$ cat config.mk
export PLATFORM = asap7
export DESIGN_NAME = alu_seq_core_flat
export DESIGN_NICKNAME = d
export VERILOG_FILES = /design/src/rtl/alu_seq_core_if.sv /design/src/rtl/alu_seq_core.sv /design/src/flat_wrapper.sv
export SDC_FILE = /design/constraint.sdc
export NUM_CORES = 1
export LEC_CHECK = 0
export ABC_CLOCK_PERIOD_IN_PS = 940
export BUFFER_PORTS_ARGS = -buffer_cell BUFx4_ASAP7_75t_R
export CORE_UTILIZATION = 55
export CORNER = WC
export DETAILED_ROUTE_END_ITERATION = 10
export PLACE_DENSITY = 0.76
export REMOVE_ABC_BUFFERS = 1
export SYNTH_ARGS = -nofsm -noshare
export SYNTH_HDL_FRONTEND = slang
export SYNTH_SLANG_ARGS = --single-unit
$ cat constraint.sdc
# times in ps, capacitances in fF
create_clock -name clk -period 940 [get_ports clk]
set_clock_uncertainty 15 [all_clocks]
set_input_delay 47 -clock clk [delete_from_list [all_inputs] [get_ports clk]]
set_output_delay 47 -clock clk [all_outputs]
set_load 0.5 [all_outputs]
$ cat src/rtl/alu_seq_core_if.sv
// Operand/result handshake bundle for alu_seq_core.
// The master side issues operations; the slave side returns results.
interface alu_seq_core_if #(parameter int WIDTH = 8);
  logic             in_valid;
  logic             in_ready;
  logic [2:0]       op;
  logic [WIDTH-1:0] a;
  logic [WIDTH-1:0] b;
  logic             use_acc;
  logic             out_valid;
  logic             out_ready;
  logic [WIDTH-1:0] y;
  logic [WIDTH-1:0] y_hi;
  logic [3:0]       flags;

  modport master (
    output in_valid, op, a, b, use_acc, out_ready,
    input  in_ready, out_valid, y, y_hi, flags
  );

  modport slave (
    input  in_valid, op, a, b, use_acc, out_ready,
    output in_ready, out_valid, y, y_hi, flags
  );
endinterface

$ cat src/rtl/alu_seq_core.sv
// Registered ALU with valid/ready handshakes, an accumulator, status flags and a
// WIDTH-cycle shift-add multiplier. One operation is in flight at a time.
module alu_seq_core #(
  parameter int WIDTH = 8
) (
  input logic           clk,
  input logic           rst,
  input logic           ena,
  alu_seq_core_if.slave bus
);
  localparam int SW = $clog2(WIDTH);
  localparam logic [SW-1:0] LAST = SW'(WIDTH - 1);

  typedef enum logic [1:0] {S_IDLE, S_MUL, S_DONE} state_e;
  typedef enum logic [2:0] {
    OP_ADD = 3'b000, OP_SUB = 3'b001, OP_AND = 3'b010, OP_OR  = 3'b011,
    OP_XOR = 3'b100, OP_SHL = 3'b101, OP_SHR = 3'b110, OP_MUL = 3'b111
  } op_e;

  state_e             state_q;
  logic [SW-1:0]      cnt_q;
  logic [WIDTH-1:0]   mcand_q;
  logic [2*WIDTH-1:0] prod_q;
  logic [WIDTH-1:0]   y_q, y_hi_q, acc_q;
  logic [3:0]         flags_q;
  logic               out_valid_q;

  logic               in_ready, accept;
  logic [WIDTH-1:0]   opa;
  logic [SW-1:0]      sh;
  logic [WIDTH:0]     sum, diff, shl, shr, mul_sum;
  logic [WIDTH-1:0]   alu_y_d;
  logic               alu_c, alu_v;
  logic [3:0]         alu_flags_d;
  logic [2*WIDTH-1:0] prod_d;

  // DONE only frees the slot when the consumer takes the result this cycle.
  assign in_ready = ena & ((state_q == S_IDLE) | ((state_q == S_DONE) & bus.out_ready));
  assign accept   = bus.in_valid & in_ready;

  assign opa  = bus.use_acc ? acc_q : bus.a;
  assign sh   = bus.b[SW-1:0];
  assign sum  = {1'b0, opa} + {1'b0, bus.b};
  assign diff = {1'b0, opa} - {1'b0, bus.b};
  // One spare bit on the outgoing side catches the last bit shifted out.
  assign shl  = {1'b0, opa} << sh;
  assign shr  = {opa, 1'b0} >> sh;

  always_comb begin
    alu_y_d = '0;
    alu_c   = 1'b0;
    alu_v   = 1'b0;
    case (op_e'(bus.op))
      OP_ADD: begin
        alu_y_d = sum[WIDTH-1:0];
        alu_c   = sum[WIDTH];
        alu_v   = (opa[WIDTH-1] == bus.b[WIDTH-1]) && (sum[WIDTH-1] != opa[WIDTH-1]);
      end
      OP_SUB: begin
        alu_y_d = diff[WIDTH-1:0];
        alu_c   = diff[WIDTH];
        alu_v   = (opa[WIDTH-1] != bus.b[WIDTH-1]) && (diff[WIDTH-1] != opa[WIDTH-1]);
      end
      OP_AND: alu_y_d = opa & bus.b;
      OP_OR:  alu_y_d = opa | bus.b;
      OP_XOR: alu_y_d = opa ^ bus.b;
      OP_SHL: begin
        alu_y_d = shl[WIDTH-1:0];
        alu_c   = shl[WIDTH];
      end
      OP_SHR: begin
        alu_y_d = shr[WIDTH:1];
        alu_c   = shr[0];
      end
      default: ;
    endcase
  end

  assign alu_flags_d = {alu_v, alu_y_d[WIDTH-1], alu_y_d == '0, alu_c};

  // prod_q = {partial high, remaining multiplier bits}; add then shift right.
  assign mul_sum = {1'b0, prod_q[2*WIDTH-1:WIDTH]} + (prod_q[0] ? {1'b0, mcand_q} : '0);
  assign prod_d  = {mul_sum, prod_q[WIDTH-1:1]};

  always_ff @(posedge clk) begin
    if (rst) begin
      state_q     <= S_IDLE;
      cnt_q       <= '0;
      mcand_q     <= '0;
      prod_q      <= '0;
      y_q         <= '0;
      y_hi_q      <= '0;
      acc_q       <= '0;
      flags_q     <= '0;
      out_valid_q <= 1'b0;
    end else if (ena) begin
      case (state_q)
        S_IDLE, S_DONE: begin
          if (accept) begin
            if (op_e'(bus.op) == OP_MUL) begin
              state_q     <= S_MUL;
              cnt_q       <= '0;
              mcand_q     <= opa;
              prod_q      <= {{WIDTH{1'b0}}, bus.b};
              out_valid_q <= 1'b0;
            end else begin
              state_q     <= S_DONE;
              y_q         <= alu_y_d;
              y_hi_q      <= '0;
              flags_q     <= alu_flags_d;
              acc_q       <= alu_y_d;
              out_valid_q <= 1'b1;
            end
          end else if (state_q == S_DONE && bus.out_ready) begin
            state_q     <= S_IDLE;
            out_valid_q <= 1'b0;
          end
        end
        S_MUL: begin
          prod_q <= prod_d;
          cnt_q  <= cnt_q + 1'b1;
          if (cnt_q == LAST) begin
            state_q     <= S_DONE;
            y_q         <= prod_d[WIDTH-1:0];
            y_hi_q      <= prod_d[2*WIDTH-1:WIDTH];
            flags_q     <= {1'b0, prod_d[WIDTH-1], prod_d[WIDTH-1:0] == '0,
                            prod_d[2*WIDTH-1:WIDTH] != '0};
            acc_q       <= prod_d[WIDTH-1:0];
            out_valid_q <= 1'b1;
          end
        end
        default: state_q <= S_IDLE;
      endcase
    end
  end

  assign bus.in_ready  = in_ready;
  assign bus.out_valid = out_valid_q;
  assign bus.y         = y_q;
  assign bus.y_hi      = y_hi_q;
  assign bus.flags     = flags_q;
endmodule
$ cat src/flat_wrapper.sv
// flat-port wrapper written by rule: the top's interface ports become plain ports
module alu_seq_core_flat 
#(
  parameter int WIDTH = 8
)
  (clk, rst, ena, bus_in_valid, bus_op, bus_a, bus_b, bus_use_acc, bus_out_ready, bus_in_ready, bus_out_valid, bus_y, bus_y_hi, bus_flags);
  alu_seq_core_if #(.WIDTH(WIDTH)) bus_i ();
  input logic clk;
  input logic rst;
  input logic ena;
  input wire logic [$bits(bus_i.in_valid)-1:0] bus_in_valid;
  input wire logic [$bits(bus_i.op)-1:0] bus_op;
  input wire logic [$bits(bus_i.a)-1:0] bus_a;
  input wire logic [$bits(bus_i.b)-1:0] bus_b;
  input wire logic [$bits(bus_i.use_acc)-1:0] bus_use_acc;
  input wire logic [$bits(bus_i.out_ready)-1:0] bus_out_ready;
  output wire logic [$bits(bus_i.in_ready)-1:0] bus_in_ready;
  output wire logic [$bits(bus_i.out_valid)-1:0] bus_out_valid;
  output wire logic [$bits(bus_i.y)-1:0] bus_y;
  output wire logic [$bits(bus_i.y_hi)-1:0] bus_y_hi;
  output wire logic [$bits(bus_i.flags)-1:0] bus_flags;
  assign bus_i.in_valid = bus_in_valid;
  assign bus_i.op = bus_op;
  assign bus_i.a = bus_a;
  assign bus_i.b = bus_b;
  assign bus_i.use_acc = bus_use_acc;
  assign bus_i.out_ready = bus_out_ready;
  assign bus_in_ready = bus_i.in_ready;
  assign bus_out_valid = bus_i.out_valid;
  assign bus_y = bus_i.y;
  assign bus_y_hi = bus_i.y_hi;
  assign bus_flags = bus_i.flags;
  alu_seq_core #(.WIDTH(WIDTH)) u_core (.clk(clk), .rst(rst), .ena(ena), .bus(bus_i));
endmodule
$ cat asap7_excerpts/config.mk
# Some lines of asap7/config.mk
# A value set with ?= is a default, which the design's own settings replace.
export DONT_USE_CELLS          = *x1p*_ASAP7* *xp*_ASAP7*
export DONT_USE_CELLS          += SDF* ICG*
export IO_PLACER_H             ?= M4
export IO_PLACER_V             ?= M5
export PLACE_DENSITY ?= 0.60
export MIN_ROUTING_LAYER       ?= M2
export MIN_CLK_ROUTING_LAYER   ?= M4
export MAX_ROUTING_LAYER       ?= M7
$ cat asap7_excerpts/tech.lef
# Some lines of asap7/lef/asap7_tech_1x_201209.lef
LAYER M1
  TYPE ROUTING ;
  DIRECTION VERTICAL ;
  PITCH 0.036 ;
  WIDTH 0.018 ;
END M1
LAYER M2
  TYPE ROUTING ;
  DIRECTION HORIZONTAL ;
  WIDTH 0.018 ;
  PITCH 0.045 0.036 ;
END M2
LAYER M3
  TYPE ROUTING ;
  DIRECTION VERTICAL ;
  PITCH 0.036 ;
  WIDTH 0.018 ;
END M3
LAYER M4
  TYPE ROUTING ;
  DIRECTION HORIZONTAL ;
  PITCH 0.048 ;
  WIDTH 0.024 ;
END M4
LAYER M5
  TYPE ROUTING ;
  DIRECTION VERTICAL ;
  PITCH 0.048 ;
  WIDTH 0.024 ;
END M5
LAYER M6
  TYPE ROUTING ;
  DIRECTION HORIZONTAL ;
  PITCH 0.064 ;
  WIDTH 0.032 ;
END M6
LAYER M7
  TYPE ROUTING ;
  DIRECTION VERTICAL ;
  PITCH 0.064 ;
  WIDTH 0.032 ;
  TYPE ROUTING ;
  DIRECTION VERTICAL ;
END M7
# Some lines of asap7/lef/asap7sc7p5t_28_R_1x_220121a.lef
SITE asap7sc7p5t
  CLASS CORE ;
  SIZE 0.054 BY 0.270 ;
END asap7sc7p5t
$ cat asap7_excerpts/setRC.tcl
# Some lines of asap7/setRC.tcl
# Resistance in kohm and capacitance in fF, per um of wire. Final timing uses extracted values instead.
set_layer_rc -layer M2 -resistance 4.62311E-02 -capacitance 1.84542E-01
set_layer_rc -layer M3 -resistance 3.63251E-02 -capacitance 1.53955E-01
set_layer_rc -layer M4 -resistance 2.03083E-02 -capacitance 1.89434E-01
set_layer_rc -layer M5 -resistance 1.93005E-02 -capacitance 1.71593E-01
set_layer_rc -layer M6 -resistance 1.18619E-02 -capacitance 1.76146E-01
set_layer_rc -layer M7 -resistance 1.25311E-02 -capacitance 1.47030E-01
set_wire_rc -signal -resistance 3.23151E-02 -capacitance 1.73323E-01
set_wire_rc -clock -resistance 5.13971E-02 -capacitance 1.44549E-01
$ cat asap7_excerpts/cells.lib
/* Excerpt of the cell library that the flow read, with its values unchanged. Cells: for some kinds
   of gate, the type with the most total area after synthesis of the first run. Some cells of the
   worst setup path after layout of the first run are included. Delay tables are given for some arcs
   of that path, cut to the rows and columns near its slews and loads. Of an arc's conditions, only
   those that set its delay on the path are kept. The other tables are samples, cut to their first
   index points. Units and nominal conditions, the same in each file, are given once. Everything
   else is left out. */
/* asap7/lib/NLDM/asap7sc7p5t_AO_RVT_SS_nldm_211120.lib.gz */
library (asap7sc7p5t_AO_RVT_SS_nldm_211120) {
  delay_model : table_lookup;
  capacitive_load_unit (1,ff);
  leakage_power_unit : "1pW";
  time_unit : "1ps";
  voltage_unit : "1V";
  nom_temperature : 100;
  nom_voltage : 0.63;
  operating_conditions (PVT_0P63V_100C) {
    process : 1;
    temperature : 100;
    voltage : 0.63;
  }
  lu_table_template (delay_template_7x7_x1) {
    variable_1 : input_net_transition;
    variable_2 : total_output_net_capacitance;
  }
  cell (AO31x2_ASAP7_75t_R) {
    area : 0.23328;
    pin (Y) {
      direction : output;
      function : "(A1 * A2 * A3) + (B)";
      timing () {
        related_pin : "A2";
        timing_sense : positive_unate;
        timing_type : combinational;
        cell_rise (delay_template_7x7_x1) {
          index_1 ("10, 20, 40, 80");
          index_2 ("1.44, 2.88");
          values ( \
            "31.6622, 37.4408", \
            "34.1562, 39.934", \
            "38.9269, 44.7059", \
            "46.5163, 52.5158" \
          );
        }
      }
    }
    pin (A1) {
      direction : input;
      capacitance : 1.02485;
    }
    pin (A2) {
      direction : input;
      capacitance : 0.952211;
    }
    pin (A3) {
      direction : input;
      capacitance : 0.942882;
    }
    pin (B) {
      direction : input;
      capacitance : 0.85922;
    }
  }
}
/* asap7/lib/NLDM/asap7sc7p5t_OA_RVT_SS_nldm_211120.lib.gz */
library (asap7sc7p5t_OA_RVT_SS_nldm_211120) {
  lu_table_template (delay_template_7x7_x1) {
    variable_1 : input_net_transition;
    variable_2 : total_output_net_capacitance;
  }
  cell (OA33x2_ASAP7_75t_R) {
    area : 0.1458;
    pin (Y) {
      direction : output;
      function : "(A1 * B1) + (A1 * B2) + (A1 * B3) + (A2 * B1) + (A2 * B2) + (A2 * B3) + (A3 * B1) + (A3 * B2) + (A3 * B3)";
      timing () {
        related_pin : "B3";
        timing_sense : positive_unate;
        timing_type : combinational;
        when : "(A1 * !A2 * !A3 * !B1 * !B2)";
        cell_fall (delay_template_7x7_x1) {
          index_1 ("20, 40, 80");
          index_2 ("1.44, 2.88, 5.76");
          values ( \
            "59.5156, 66.6483, 77.7076", \
            "64.6765, 71.7889, 82.8351", \
            "75.9655, 83.051, 94.1183" \
          );
        }
      }
    }
    pin (A1) {
      direction : input;
      capacitance : 0.47547;
    }
    pin (A2) {
      direction : input;
      capacitance : 0.447283;
    }
    pin (A3) {
      direction : input;
      capacitance : 0.509;
    }
    pin (B1) {
      direction : input;
      capacitance : 0.507334;
    }
    pin (B2) {
      direction : input;
      capacitance : 0.487607;
    }
    pin (B3) {
      direction : input;
      capacitance : 0.543279;
    }
  }
}
/* asap7/lib/NLDM/asap7sc7p5t_SEQ_RVT_SS_nldm_220123.lib */
library (asap7sc7p5t_SEQ_RVT_SS_nldm_220123) {
  lu_table_template (delay_template_7x7) {
    variable_1 : input_net_transition;
    variable_2 : total_output_net_capacitance;
  }
  power_lut_template (passive_power_template_7x1) {
    variable_1 : input_transition_time;
  }
  cell (DFFHQNx1_ASAP7_75t_R) {
    area : 0.2916;
    leakage_power () {
      value : 3148.24;
    }
    pin (QN) {
      direction : output;
      function : "IQN";
      timing () {
        related_pin : "CLK";
        timing_sense : non_unate;
        timing_type : rising_edge;
        cell_rise (delay_template_7x7) {
          index_1 ("40, 80");
          index_2 ("2.88, 5.76");
          values ( \
            "101.323, 122.435", \
            "111.686, 132.8" \
          );
        }
      }
    }
    pin (CLK) {
      direction : input;
      capacitance : 0.446638;
      internal_power () {
        when : "(!D * !QN)";
        fall_power (passive_power_template_7x1) {
          index_1 ("5, 10");
          values ( \
            "0.451302, 0.449199" \
          );
        }
      }
    }
    pin (D) {
      direction : input;
      capacitance : 0.524726;
    }
    ff (IQN,IQNN) {
      clocked_on : "CLK";
      next_state : "!D";
    }
  }
}
/* asap7/lib/NLDM/asap7sc7p5t_SIMPLE_RVT_SS_nldm_211120.lib.gz */
library (asap7sc7p5t_SIMPLE_RVT_SS_nldm_211120) {
  lu_table_template (delay_template_7x7_x1) {
    variable_1 : input_net_transition;
    variable_2 : total_output_net_capacitance;
  }
  cell (AND2x2_ASAP7_75t_R) {
    area : 0.08748;
    leakage_power () {
      value : 2258.46;
    }
    pin (Y) {
      direction : output;
      function : "(A * B)";
    }
    pin (A) {
      direction : input;
      capacitance : 0.447496;
    }
    pin (B) {
      direction : input;
      capacitance : 0.490388;
    }
  }
  cell (NAND2x1_ASAP7_75t_R) {
    area : 0.08748;
    leakage_power () {
      value : 1019.9;
    }
    pin (Y) {
      direction : output;
      function : "(!A) + (!B)";
    }
    pin (A) {
      direction : input;
      capacitance : 0.924899;
    }
    pin (B) {
      direction : input;
      capacitance : 0.924444;
    }
  }
  cell (NOR2x1_ASAP7_75t_R) {
    area : 0.08748;
    pin (Y) {
      direction : output;
      function : "(!A * !B)";
      timing () {
        related_pin : "B";
        timing_sense : negative_unate;
        timing_type : combinational;
        cell_fall (delay_template_7x7_x1) {
          index_1 ("40, 80, 160, 320");
          index_2 ("1.44, 2.88");
          values ( \
            "25.8017, 33.9297", \
            "35.2207, 46.3748", \
            "48.4326, 64.1508", \
            "67.3051, 89.0294" \
          );
        }
      }
    }
    pin (A) {
      direction : input;
      capacitance : 0.940205;
    }
    pin (B) {
      direction : input;
      capacitance : 0.955654;
    }
  }
  cell (OR3x1_ASAP7_75t_R) {
    area : 0.08748;
    leakage_power () {
      value : 1201.74;
    }
    pin (Y) {
      direction : output;
      function : "(A) + (B) + (C)";
    }
    pin (A) {
      direction : input;
      capacitance : 0.549179;
    }
    pin (B) {
      direction : input;
      capacitance : 0.510903;
    }
    pin (C) {
      direction : input;
      capacitance : 0.511424;
    }
  }
}
## After elaboration in Yosys (flattened, before gate mapping)

Cells that the tools add are included.

| operators by class | value |
|---|---|
| bitwise operators | 7 |
| $lt $le $gt $ge | 0 |
| divide/modulo/power cells | 0 |
| mux-type cells | 33 |
| multipliers | 0 |
| shift operators | 2 |
| add/subtract/negate cells | 4 |
| reductions and logical operators | 15 |
| equal/unequal tests | 19 |

Operators with widths:

| operator | count |
|---|---|
| 8-bit 2-to-1 mux | 8 |
| 8-bit case mux with 7 select lines | 1 |
| 16-bit 2-to-1 mux | 2 |
| 16-bit case mux with 2 select lines | 1 |
| 8-bit case mux with 2 select lines | 2 |
| 8-bit zero test | 2 |
| 3-bit == test, second input constant | 5 |
| 4-bit 2-to-1 mux | 3 |
| 4-bit AND reduction | 3 |
| 8-bit by 8-bit adder with 9-bit output | 1 |
| 8-bit by 9-bit adder with 9-bit output | 1 |
| 8-bit by 3-bit left shift with 9-bit output | 1 |
| 9-bit by 3-bit >> shifter with 9-bit output | 1 |
| 8-bit by 8-bit subtractor with 9-bit output | 1 |
| 8-bit AND | 1 |
| 2-bit 2-to-1 mux | 4 |
| 8-bit bitwise OR | 1 |
| 4-bit case mux with 2 select lines | 1 |
| 8-bit nonzero test | 1 |
| 8-bit XOR | 1 |
| 3-bit by 2-bit == test with 1-bit output, second input constant | 2 |
| 3-bit 2-to-1 mux | 2 |
| 2-bit by 1-bit != test with 1-bit output, second input constant | 3 |
| 3-bit case mux with 2 select lines | 1 |
| other kinds (21) | 31 |

| storage, ports and cells | value |
|---|---|
| memories kept | 0 |
| register bits after elaboration | 50 |
| ROM bits | 0 |
| input bits | 25 |
| bits in latches | 0 |
| RAM bits | 0 |

## Logic depth before layout (Yosys ltp)

Gate-level depths: netlist of the first run.

| depth | value |
|---|---|
| depth in word-level cells | 8 |
| gate-level depth with buffers | 16 |
| mapped depth without buffers | 12 |

## Least setup slack after synthesis of the first run

No wires, ideal clock.

| path | value |
|---|---|
| path type | register to register |
| start point | reg u_core.prod_q[0] |
| end point | reg u_core.flags_q[0], in the netlist u_core.bus.flags[0] |
| cell stages (with the launch flop) | 17 |
| required time | 916.8 ps |
| clock period less this slack | 745.1 ps |
| path slack | 194.9 ps |
| library setup time | 8.2 ps |
| arrival time | 721.8 ps |
| path through | DFFHQNx1 -> BUFx6f -> BUFx2 -> BUFx2 -> OR2x2 -> FAx1 -> INVx1 -> FAx1 -> INVx1 -> FAx1 -> XOR2x2 -> XNOR2x2 -> AND5x1 -> INVx1 -> OR3x1 -> AO32x1 -> BUFx3 |

| between the ends | value |
|---|---|
| word-level cells in the longest chain between the ends | 5 |

Ends and longest elaborated chain:

| element | RTL line | text |
|---|---|---|
| start, declared | alu_seq_core.sv:23 | `logic [2*WIDTH-1:0] prod_q;` |
| start signal, assigned | alu_seq_core.sv:104 | `prod_q <= {{WIDTH{1'b0}}, bus.b};` |
| start signal, assigned | alu_seq_core.sv:120 | `prod_q <= prod_d;` |
| 8-bit 2-to-1 mux | alu_seq_core.sv:82 | `assign mul_sum = {1'b0, prod_q[2*WIDTH-1:WIDTH]} + (prod_q[0] ? {1'b0, mcand_q} : '0);` |
| 8-bit by 9-bit adder with 9-bit output | alu_seq_core.sv:82 |  |
| 8-bit nonzero test | alu_seq_core.sv:127 | `prod_d[2*WIDTH-1:WIDTH] != '0};` |
| 4-bit 2-to-1 mux | alu_seq_core.sv:122 | `if (cnt_q == LAST) begin` |
| 4-bit case mux with 2 select lines | alu_seq_core.sv:97 | `case (state_q)` |
| end signal, assigned | alu_seq_core.sv:110 | `flags_q <= alu_flags_d;` |
| end signal, assigned | alu_seq_core.sv:126 | `flags_q <= {1'b0, prod_d[WIDTH-1], prod_d[WIDTH-1:0] == '0,` |
| end, declared | alu_seq_core.sv:25 | `logic [3:0] flags_q;` |

No other way between the ends. The select of a mux whose other input is x is not followed.
A chain may end at the register's enable or synchronous reset.

## Cells and area after synthesis of the first run, for the excerpt's cell types

Cells by type:

| cell | count | area (um^2) |
|---|---|---|
| DFFHQNx1 | 49 | 14.288 |
| NAND2x1 | 55 | 4.811 |
| AND2x2 | 52 | 4.549 |
| OR3x1 | 48 | 4.199 |
| NOR2x1 | 23 | 2.012 |
| AO31x2 | 2 | 0.467 |
| OA33x2 | 3 | 0.437 |
| other types (34) | 458 | 47.050 |
| all cells | 690 | 77.813 |

## Cell delays on the worst setup path of the routed design of the first run

With extracted wires. A load is pins plus wire; the timer also models wire resistance, so a delay can differ from the table's value at that load.

| start of the path | value |
|---|---|
| path type | register to register |
| clock arrival at the launching flip-flop | 85.7 ps |

Arc by arc:

| cell | arc | edge in and out | wire delay to the input (ps) | input slew (ps) | load (fF) | arc delay (ps) |
|---|---|---|---|---|---|---|
| DFFHQNx1 | CLK->QN | rise->rise | 0.0 | 43.0 | 3.52 | 106.5 |
| INVx1 | A->Y | rise->fall | 0.9 | 69.1 | 2.20 | 35.5 |
| NAND2x1 | A->Y | fall->rise | 0.2 | 39.3 | 5.62 | 58.9 |
| AND3x1 | B->Y | rise->rise | 0.7 | 94.1 | 2.02 | 62.0 |
| INVx1 | A->Y | rise->fall | 0.3 | 40.0 | 2.24 | 28.0 |
| FAx1 | B->CON | fall->rise | 0.3 | 31.9 | 3.29 | 72.3 |
| NOR2x1 | B->Y | rise->fall | 0.2 | 129.9 | 1.51 | 44.1 |
| OA33x2 | B3->Y | fall->fall | 0.1 | 44.9 | 1.60 | 66.8 |
| AO221x1 | A2->Y | fall->fall | 0.1 | 27.3 | 1.44 | 55.0 |
| OAI21x1 | B->Y | fall->rise | 0.2 | 27.2 | 0.63 | 14.2 |
| AND4x1 | A->Y | rise->rise | 0.0 | 29.0 | 1.35 | 50.8 |
| AND5x1 | A->Y | rise->rise | 0.1 | 31.5 | 1.11 | 60.1 |
| AO31x2 | A2->Y | rise->rise | 0.1 | 30.1 | 0.61 | 33.2 |

| end of the path | value |
|---|---|
| arrival time | 776.4 ps |
| required time | 996.5 ps |
| path slack | 220.2 ps |

==> results of run 1 <==
-- Yosys cell counts --
library cell and count:
OA21x2 33, OA211x2 33, BUFx6f 2, OR3x1 48, AO211x2 4, AOI221x1 3
OA33x2 3, INVx2 1, AOI22x1 3, NOR2x1 23, OR2x2 26, AO221x1 9
AO21x1 46, AO22x1 1, OAI22x1 12, AOI211x1 14, AND5x1 6, OR5x1 4
AO33x2 7, INVx1 56, MAJx2 7, OR4x1 15, BUFx2 49, AND4x1 13
XNOR2x2 8, OAI21x1 12, NOR3x1 3, AO32x1 12, NAND2x1 55, OR4x2 1
FAx1 5, DFFHQNx1 49, OA31x2 3, NAND3x1 6, AND2x2 52, AOI21x1 14
OA22x2 3, AO31x2 2, BUFx3 4, XOR2x2 1, AND3x1 42
-- power by group --
| part | leakage, nW | switching (mW) | total [mW] | internal [mW] |
|---|---|---|---|---|
| clock network | 12.0 | 0.0161 | 0.0254 | 0.00929 |
| logic | 904 | 0.0276 | 0.0517 | 0.0232 |
| registers | 125 | 0.00135 | 0.0519 | 0.0504 |
-- cell families after synthesis --
logic type               after synthesis
AND/OR/NAND/NOR                      294
buffers and inverters                112
AO/OA/AOI/OAI                        214
XOR/XNOR                               9
flip-flops                            49
adder cells (fa/ha/maj)               12
-- metal layers --
layer  GRT usage  vias to the layer above
M1             -                     2513
M2         0.265                     3613
M3         0.265                      573
M4        0.0236                       64
M5        0.0233                        0
M6             0                        0
M7             0                        -
-- final timing paths --
path	slack (ps)	end	cells after the start	startpoint
hold reg to reg	76	u_core.prod_q[0]	1	u_core.prod_q[0]
setup reg to reg	220	u_core.bus.flags[1]	12	u_core.bus.y[0]
setup / recovery	220	u_core.bus.flags[1]	12	u_core.bus.y[0]
hold / removal	5	u_core.cnt_q[2]	2	rst
-- per-stage QoR --
step,hold slack (ps),setup WS (ps),cells,utilization
2_1_floorplan,23.3,217,635,-
3_3_place_gp,74.7,216,771,0.591
3_5_place_dp,75.7,198,771,0.591
4_1_cts,3.55,225,779,0.596
5_1_grt,4.31,198,779,0.596
6_report,4.61,220,779,0.596
-- layout make-up --
cell class	instances	area [um^2]
Clock buffer	6	0.583
Clock inverter	2	0.175
Fill cell	758	55.4
Inverter	57	2.51
Multi-Input combinational cell	529	56.8
Sequential cell	49	14.3
Tap cell	86	2.51
Timing Repair Buffer	50	4.99
-- flip-flops by register name, summed over array words and instances (netlist names) --
| name | flops |
|---|---|
| u_core.bus.flags | 4 |
| u_core.state_q | 2 |
| u_core.bus.out_valid | 1 |
| u_core.cnt_q | 3 |
| u_core.bus.y | 7 |
| u_core.bus.y_hi | 8 |
| u_core.mcand_q | 8 |
| u_core.prod_q | 16 |
==> results_dict.tcl, run 1 <==
set metrics [dict create \
    status "completed" \
    path_class "reg -> reg" \
    place_area_um2 81.1 \
    final_cell_mix "56 x INVx1, 55 x NAND2x1, 52 x AND2x2, 51 x BUFx4, 49 x DFFHQNx1" \
    cp_common_cell "INVx1" \
    finalCritPeriodShare 0.766 \
    area_growth_pct 5.19 \
    synth_seq_cells 49 \
    worst_setup_path_end_kind "flop" \
    antenna_cells 0 \
    postCtsResizedCells 0 \
    vias 6763 \
    ant_nets 0 \
    path_buf_inv 2 \
    synth_compound_area_frac 0.338 \
    yosysTopAreaCell "DFFHQNx1" \
    grt_pass1_vias 6015 \
    powerDensity_nw_per_um2 1580 \
    slew_headroom 0.316 \
    ctsHoldBuffers 0 \
    wl_m2_um 662 \
    synth_area_per_cell_um2 0.113 \
    grt_use_total 0.120 \
    finalWirelength_mm 1.94 \
    maxCapViolCount 0 \
    fin_crit_ps 720 \
    drc 0 \
    cp.required_ps 997 \
    cts_sinks 49 \
    first_pass_iters 4 \
    cp-start-kind "flop" \
    dpl.hpwl_mm 1.52 \
    rsz0062_at_grt "false" \
    design_area_um2 81.9 \
    synth.top_cell.area_share 0.184 \
    dieHeight_um 13.9 \
    core_area_um2 137 \
    power.leakage_nw 1040 \
    setup_violations 0 \
    avgViaCountPerCell 8.68 \
    vdd_drop_max_uv 808 \
    fin_total_pwr_mw 0.129 \
    synthAdderAreaFrac 0.0249 \
    cts_setup_buffers 0 \
    layout.nets 722 \
    rows 43 \
    dr_wl_m3_mm 1.02 \
    overflow 0 \
    wl_per_cell_um 2.49 \
    slowest_delay_ps 107 \
    path_max_fanout 8 \
    crit_path_top_delay_cell "DFFHQNx1" \
    die-width_um 13.9 \
    final_common_cell "INVx1" \
    grt_max_degree 30 \
    finalMaxSlewViolations 0 \
    synth-xor-area-share 0.0185 \
    syn_inst 690 \
    path_clk_slew_ps 43 \
    cts_tree "built" \
    grt_pass1_wl_mm 3.01 \
    clk_root_buffer_cell "BUFx4" \
    die-area_um2 193 \
    h-tree-depth 2 \
    max_freq_ghz 1.39 \
    path_cells "INVx1, NAND2x1, AND3x1, INVx1, FAx1, NOR2x1, OA33x2, AO221x1, OAI21x1, AND4x1, AND5x1, AO31x2" \
    clockBufferDepth 2 \
    ys_seq_area_frac 0.184 \
    tightest_slew_ps 219 \
    yosysUniqueCellTypes 41 \
    finalSetupTns_ps 0 \
    critPathTopFamily "simple AND/OR/NAND/NOR gates" \
    hold_violations 0 \
    ioPinCount 47 \
    synth_area_leaders "DFFHQNx1 18%, NAND2x1 6.2%, AND2x2 5.8%, OR3x1 5.4%, AO21x1 5.2%" \
    place.gp.congestion 0.605 \
    highest_layer "M5" \
    m4WireLength_um 215 \
    yosys_warnings 1 \
    synth-simple-area-share 0.348 \
    initial_core_util 0.567 \
    synth_comb_area_leader "simple AND/OR/NAND/NOR gates" \
    clock_latency_ps 86 \
    synth_area_um2 77.8 \
    hp-class "in -> reg" \
    drive_gt1_frac 0.349 \
    drt_iter0_markers 226 \
    numPortBuffers 46 \
    numCtsBuffers 5 \
    crit_arrival_ps 776 \
]
(Power assumes the default switching activity.)
==> inputs of run 2 (changes only) <==
--- a/config.mk
+++ b/config.mk
@@ -5,12 +5,12 @@
 export SDC_FILE = /design/constraint.sdc
 export NUM_CORES = 1
 export LEC_CHECK = 0
-export ABC_CLOCK_PERIOD_IN_PS = 940
+export ABC_CLOCK_PERIOD_IN_PS = 660
 export BUFFER_PORTS_ARGS = -buffer_cell BUFx4_ASAP7_75t_R
 export CORE_UTILIZATION = 55
 export CORNER = WC
 export DETAILED_ROUTE_END_ITERATION = 10
-export PLACE_DENSITY = 0.76
+export PLACE_DENSITY = 0.79
 export REMOVE_ABC_BUFFERS = 1
 export SYNTH_ARGS = -nofsm -noshare
 export SYNTH_HDL_FRONTEND = slang
==> constraint.sdc (replaced) <==
# times in ps, capacitances in fF
create_clock -name clk -period 660 [get_ports clk]
set_clock_uncertainty 15 [all_clocks]
set_input_delay 33 -clock clk [delete_from_list [all_inputs] [get_ports clk]]
set_output_delay 33 -clock clk [all_outputs]
set_load 0.5 [all_outputs]
==> results_dict.tcl, run 2 (synthesis results as in run 1) <==
set metrics [dict create \
    status "completed" \
    cp-start-kind "flop" \
    dpl.hpwl_mm 1.56 \
    power_frac_clock 0.221 \
    m3_usage 0.267 \
    max_freq_ghz 1.54 \
    grtUsagem2 0.264 \
    ant_nets 0 \
    area_growth_pct 8.17 \
    finalWirelength_mm 1.98 \
    cts_sinks 49 \
    fin_crit_ps 650 \
    h-tree-depth 2 \
    p_seq_frac 0.383 \
    vias 6856 \
    hold_violations 0 \
    final_common_cell "INVx1" \
    ioPinCount 47 \
    finalCritPeriodShare 0.985 \
    path_clk_slew_ps 43 \
    final_cell_mix "55 x INVx1, 54 x NAND2x1, 52 x AND2x2, 51 x BUFx4, 49 x DFFHQNx1" \
    busiest_layer "M3" \
    path_class "reg -> reg" \
    clk_root_buffer_cell "BUFx4" \
    initial_core_util 0.567 \
    placedCellCount 795 \
    place.gp.congestion 0.634 \
    powerDensity_nw_per_um2 2280 \
    clock_latency_ps 88 \
    place_area_um2 82.8 \
    fillCellCount 742 \
    switching_share 0.343 \
    vdd_drop_max_uv 1180 \
    drive_gt1_frac 0.379 \
    grt_pass1_vias 6038 \
    finalMaxSlewViolations 0 \
    power.switching_mw 0.0657 \
    crit_arrival_ps 719 \
    core_area_um2 137 \
    cts_tree "built" \
    clockBufferDepth 2 \
    p_int_mw 0.125 \
    wl_per_cell_um 2.45 \
    largest_register "u_core.prod_q" \
    avgViaCountPerCell 8.50 \
    layout.nets 750 \
    worst_setup_path_end_kind "flop" \
    combPwrFrac 0.396 \
    setup_violations 0 \
    slew_headroom 0.381 \
    grt_max_degree 26 \
    hp-class "in -> reg" \
    globalRoutem4Util 0.0285 \
    drt_iter0_markers 171 \
    path_max_fanout 5 \
    numPortBuffers 46 \
    design_area_um2 84.2 \
    grt_use_total 0.122 \
    instances_no_fill 807 \
    die-width_um 13.9 \
    cp.required_ps 728 \
    antenna_cells 0 \
    overflow 0 \
    rows 43 \
    maxCapViolCount 0 \
    dieHeight_um 13.9 \
    die-area_um2 193 \
    numCtsBuffers 5 \
    first_pass_iters 4 \
    power.leakage_nw 1080 \
    largest_register_ffs 16 \
    drc 0 \
    tightest_slew_ps 198 \
    grt_pass1_wl_mm 3.05 \
]
-- run 2: cell types whose count changed in the layout (fill, tap and decap cells not counted) --
cell	delta
BUFx2	+26
INVx1	-1
AND3x1	-1
NAND2x1	-1
BUFx3	+1
AND3x2	+1
INVx3	-1
BUFx10	+1
BUFx4f	+1
NAND2x2	+1
INVx2	+1
-- run 2: what timing repair did --
item	CTS	global route
endpoints found under the setup margin	1	3
hold buffers	1	0
hold endpoints to repair	18	0
resized for setup	1	3
setup buffers	0	3
pin swaps	0	10
-- run 2: routing by layer --
metal	share of wire	vias to the layer above	wire, um
M1	-	2568	-
M4	0.13	51	254
M6	0	0	0
M7	0	-	0
M5	0.028	0	56
M2	0.33	3693	644
M3	0.52	544	1030
-- run 2: through the flow --
| step | power [mW] | worst slack [ps] | hold WS [ps] | setup TNS (ps) | utilization |
|---|---|---|---|---|---|
| global placement | 0.150 | 14.9 | 81.2 | 0 | 0.603 |
| CTS | 0.190 | 0.540 | 6.95 | 0 | 0.611 |
| finish | 0.192 | 9.85 | 8.04 | 0 | 0.613 |
| global route | 0.196 | -0.0574 | 3.75 | -0.0574 | 0.613 |
| detailed placement | 0.151 | 6.65 | 80.6 | 0 | 0.603 |
| floorplan | 0.131 | -63.2 | 9.32 | -182 | - |
-- run 2: final cells by class --
cell class	count	area [um^2]	area share
clock buffers	7	0.831	0.00987
clock inverters	1	0.102	0.00121
multi-input cells	529	56.9	0.676
inverters	57	2.52	0.0300
well taps	86	2.51	0.0298
flip-flops and latches	49	14.3	0.170
repair buffers	78	7.04	0.0837
-- run 2: power groups by stage --
stage	logic, mW	clock network [mW]	registers, mW
finish	0.0758	0.0424	0.0733
global route	0.0781	0.0445	0.0734
CTS	0.0744	0.0425	0.0733
detailed placement	0.0742	0	0.0763
global placement	0.0734	0	0.0763
floorplan	0.0541	0	0.0767
-- run 2: worst max-delay path: stages, from the launching register on --
cell,delay [ps]
DFFHQNx1,102
OR3x1,65
FAx1,40
INVx1,39
MAJx2,51
AO221x1,45
OA211x2,67
XNOR2x2,55
AND5x1,61
INVx1,14
OR3x1,45
AO32x1,47
-- run 2: worst paths after layout --
kind               startpoint                  end  slack, ps  depth (start not counted)
min reg2reg  u_core.prod_q[5]     u_core.prod_q[5]         85                          1
max reg2reg  u_core.prod_q[0]  u_core.bus.flags[0]         10                         11
max          u_core.prod_q[0]  u_core.bus.flags[0]         10                         11
min                       ena      u_core.cnt_q[0]          8                          3
==> inputs of run 3 (changes only) <==
--- a/config.mk
+++ b/config.mk
@@ -7,10 +7,10 @@
 export LEC_CHECK = 0
 export ABC_CLOCK_PERIOD_IN_PS = 660
 export BUFFER_PORTS_ARGS = -buffer_cell BUFx4_ASAP7_75t_R
-export CORE_UTILIZATION = 55
+export CORE_UTILIZATION = 30
 export CORNER = WC
+export CTS_CLUSTER_SIZE = 8
 export DETAILED_ROUTE_END_ITERATION = 10
-export PLACE_DENSITY = 0.79
 export REMOVE_ABC_BUFFERS = 1
 export SYNTH_ARGS = -nofsm -noshare
 export SYNTH_HDL_FRONTEND = slang
==> results_dict.tcl, run 3 (synthesis results as in run 1) <==
set metrics [dict create \
    rsz0062_at_grt "false" \
    largest_register_ffs 16 \
    path_max_fanout 5 \
    power.leakage_nw 1090 \
    max_freq_ghz 1.56 \
    slew_headroom 0.385 \
    die-area_um2 328 \
    die-width_um 18.1 \
    power_frac_clock 0.245 \
    clk_root_buffer_cell "BUFx4" \
    crit_path_top_delay_cell "DFFHQNx1" \
    slowest_delay_ps 99 \
    cp.required_ps 729 \
    final_cell_mix "55 x INVx1, 55 x NAND2x1, 52 x AND2x2, 51 x BUFx4, 49 x DFFHQNx1" \
    path_buf_inv 2 \
    reg2reg_slack_ps 19 \
    cts_tree "built" \
    cts_sinks 49 \
    numCtsBuffers 5 \
    cp.depth 11 \
    first_pass_iters 4 \
    grt_pass1_vias 5887 \
    fin_crit_ps 641 \
    setup_violations 0 \
    wl_per_cell_um 2.50 \
    largest_register "u_core.prod_q" \
    grt_pass1_wl_mm 3.18 \
    reg2reg_depth 11 \
    place.gp.congestion 0.624 \
    hp-class "in -> reg" \
    overflow 0 \
    multiInputGateArea_um2 56.8 \
    critPathTopFamily "simple AND/OR/NAND/NOR gates" \
    status "completed" \
    ant_nets 0 \
    worstReg2RegEnd "u_core.bus.flags[0]" \
    ioPinCount 47 \
    combPwrFrac 0.383 \
    core_area_um2 255 \
    avgViaCountPerCell 8.12 \
    rows 59 \
    path_clk_slew_ps 43 \
    drc 0 \
    layout.nets 748 \
    place_area_um2 83.8 \
    grt_max_degree 30 \
    vdd_drop_max_uv 1430 \
    antenna_cells 0 \
    cp-start-kind "flop" \
    p_seq_frac 0.372 \
    drive_gt1_frac 0.376 \
    finalMaxSlewViolations 0 \
    dpl.hpwl_mm 1.64 \
    worst_setup_path_end_kind "flop" \
    area_growth_pct 9.41 \
    path_cells "OR3x1, FAx1, INVx1, MAJx2, AO221x1, OA211x2, XNOR2x2, AND5x1, INVx1, OR3x1, AO32x1" \
    r2r_start "u_core.prod_q[0]" \
    drt_iter0_markers 181 \
    maxCapViolCount 0 \
    h-tree-depth 2 \
    clock_latency_ps 86 \
    vias 6795 \
    crit_arrival_ps 710 \
    power.switching_mw 0.0646 \
    initial_core_util 0.305 \
    switching_share 0.328 \
    grt_use_total 0.0759 \
    fin_total_pwr_mw 0.197 \
    pre_cts_slack_ps 20.9 \
    path_class "reg -> reg" \
    placedCellCount 827 \
    design_area_um2 85.1 \
    regArea_um2 14.3 \
    finalWirelength_mm 2.09 \
    clockBufferDepth 2 \
    cp-startpoint "u_core.prod_q[0]" \
    powerDensity_nw_per_um2 2310 \
    tightest_slew_ps 197 \
    finalCritPeriodShare 0.971 \
    crit_path_end "u_core.bus.flags[0]" \
    fillCellCount 1254 \
    instances_no_fill 837 \
    dieHeight_um 18.1 \
    p_int_mw 0.131 \
    numPortBuffers 46 \
    timing.final.ws_setup_ps 19.0 \
    hold_violations 0 \
]
## run 3: layout make-up
cell class | count | area share
Clock buffer | 7 | 0.0125
Clock inverter | 1 | 0.000856
Inverter | 57 | 0.0296
Multi-Input combinational cell | 529 | 0.667
Sequential cell | 49 | 0.168
Tap cell | 118 | 0.0404
Timing Repair Buffer | 76 | 0.0813
## run 3: worst min-delay path, stage by stage
cell    delay, ps
BUFx4          39
AND3x1         25
OA21x2         34
## run 3: timing repair
item / CTS / global route
setup endpoints to repair: 0 / 2
resized for setup: 0 / 2
setup buffers: 0 / 1
hold endpoints to repair: 19 / 0
hold buffers: 1 / 0
## run 3: metal layers
metal | wire, um | GRT usage | up-vias | share of wire
M7 | 0 | 0 | - | 0
M6 | 0 | 0 | 0 | 0
M5 | 53 | 0.0152 | 0 | 0.025
M4 | 227 | 0.0196 | 51 | 0.11
M3 | 1010 | 0.151 | 468 | 0.48
M2 | 802 | 0.182 | 3712 | 0.38
M1 | - | - | 2564 | -
## run 3: power by group through the flow
stage	registers, mW	logic [mW]	clock network, mW
6_report	0.0733	0.0755	0.0483
3_5_place_dp	0.0763	0.0745	0
4_1_cts	0.0733	0.0748	0.0488
2_1_floorplan	0.0767	0.0541	0
3_3_place_gp	0.0764	0.0748	0
5_1_grt	0.0734	0.0787	0.0507
## run 3: how the worst min path moves through the flow
stage               slack (ps)                to  cells past startpoint        startpoint
floorplan                    9   u_core.bus.y[6]                      1               rst
global placement            81  u_core.prod_q[5]                      1  u_core.prod_q[5]
detailed placement          83  u_core.prod_q[5]                      1  u_core.prod_q[5]
CTS                          5   u_core.cnt_q[0]                      3               ena
global route                 4   u_core.cnt_q[0]                      3               ena
finish                       6   u_core.cnt_q[0]                      3               ena
## run 3: per-stage QoR
step / setup TNS, ps / hold slack (ps) / util
after floorplan: -182 / 9.32 / -
after global placement: 0 / 80.8 / 0.328
after detailed placement: 0 / 82.6 / 0.328
after CTS: 0 / 5.10 / 0.333
after global routing: 0 / 3.80 / 0.333
final: 0 / 6.16 / 0.333
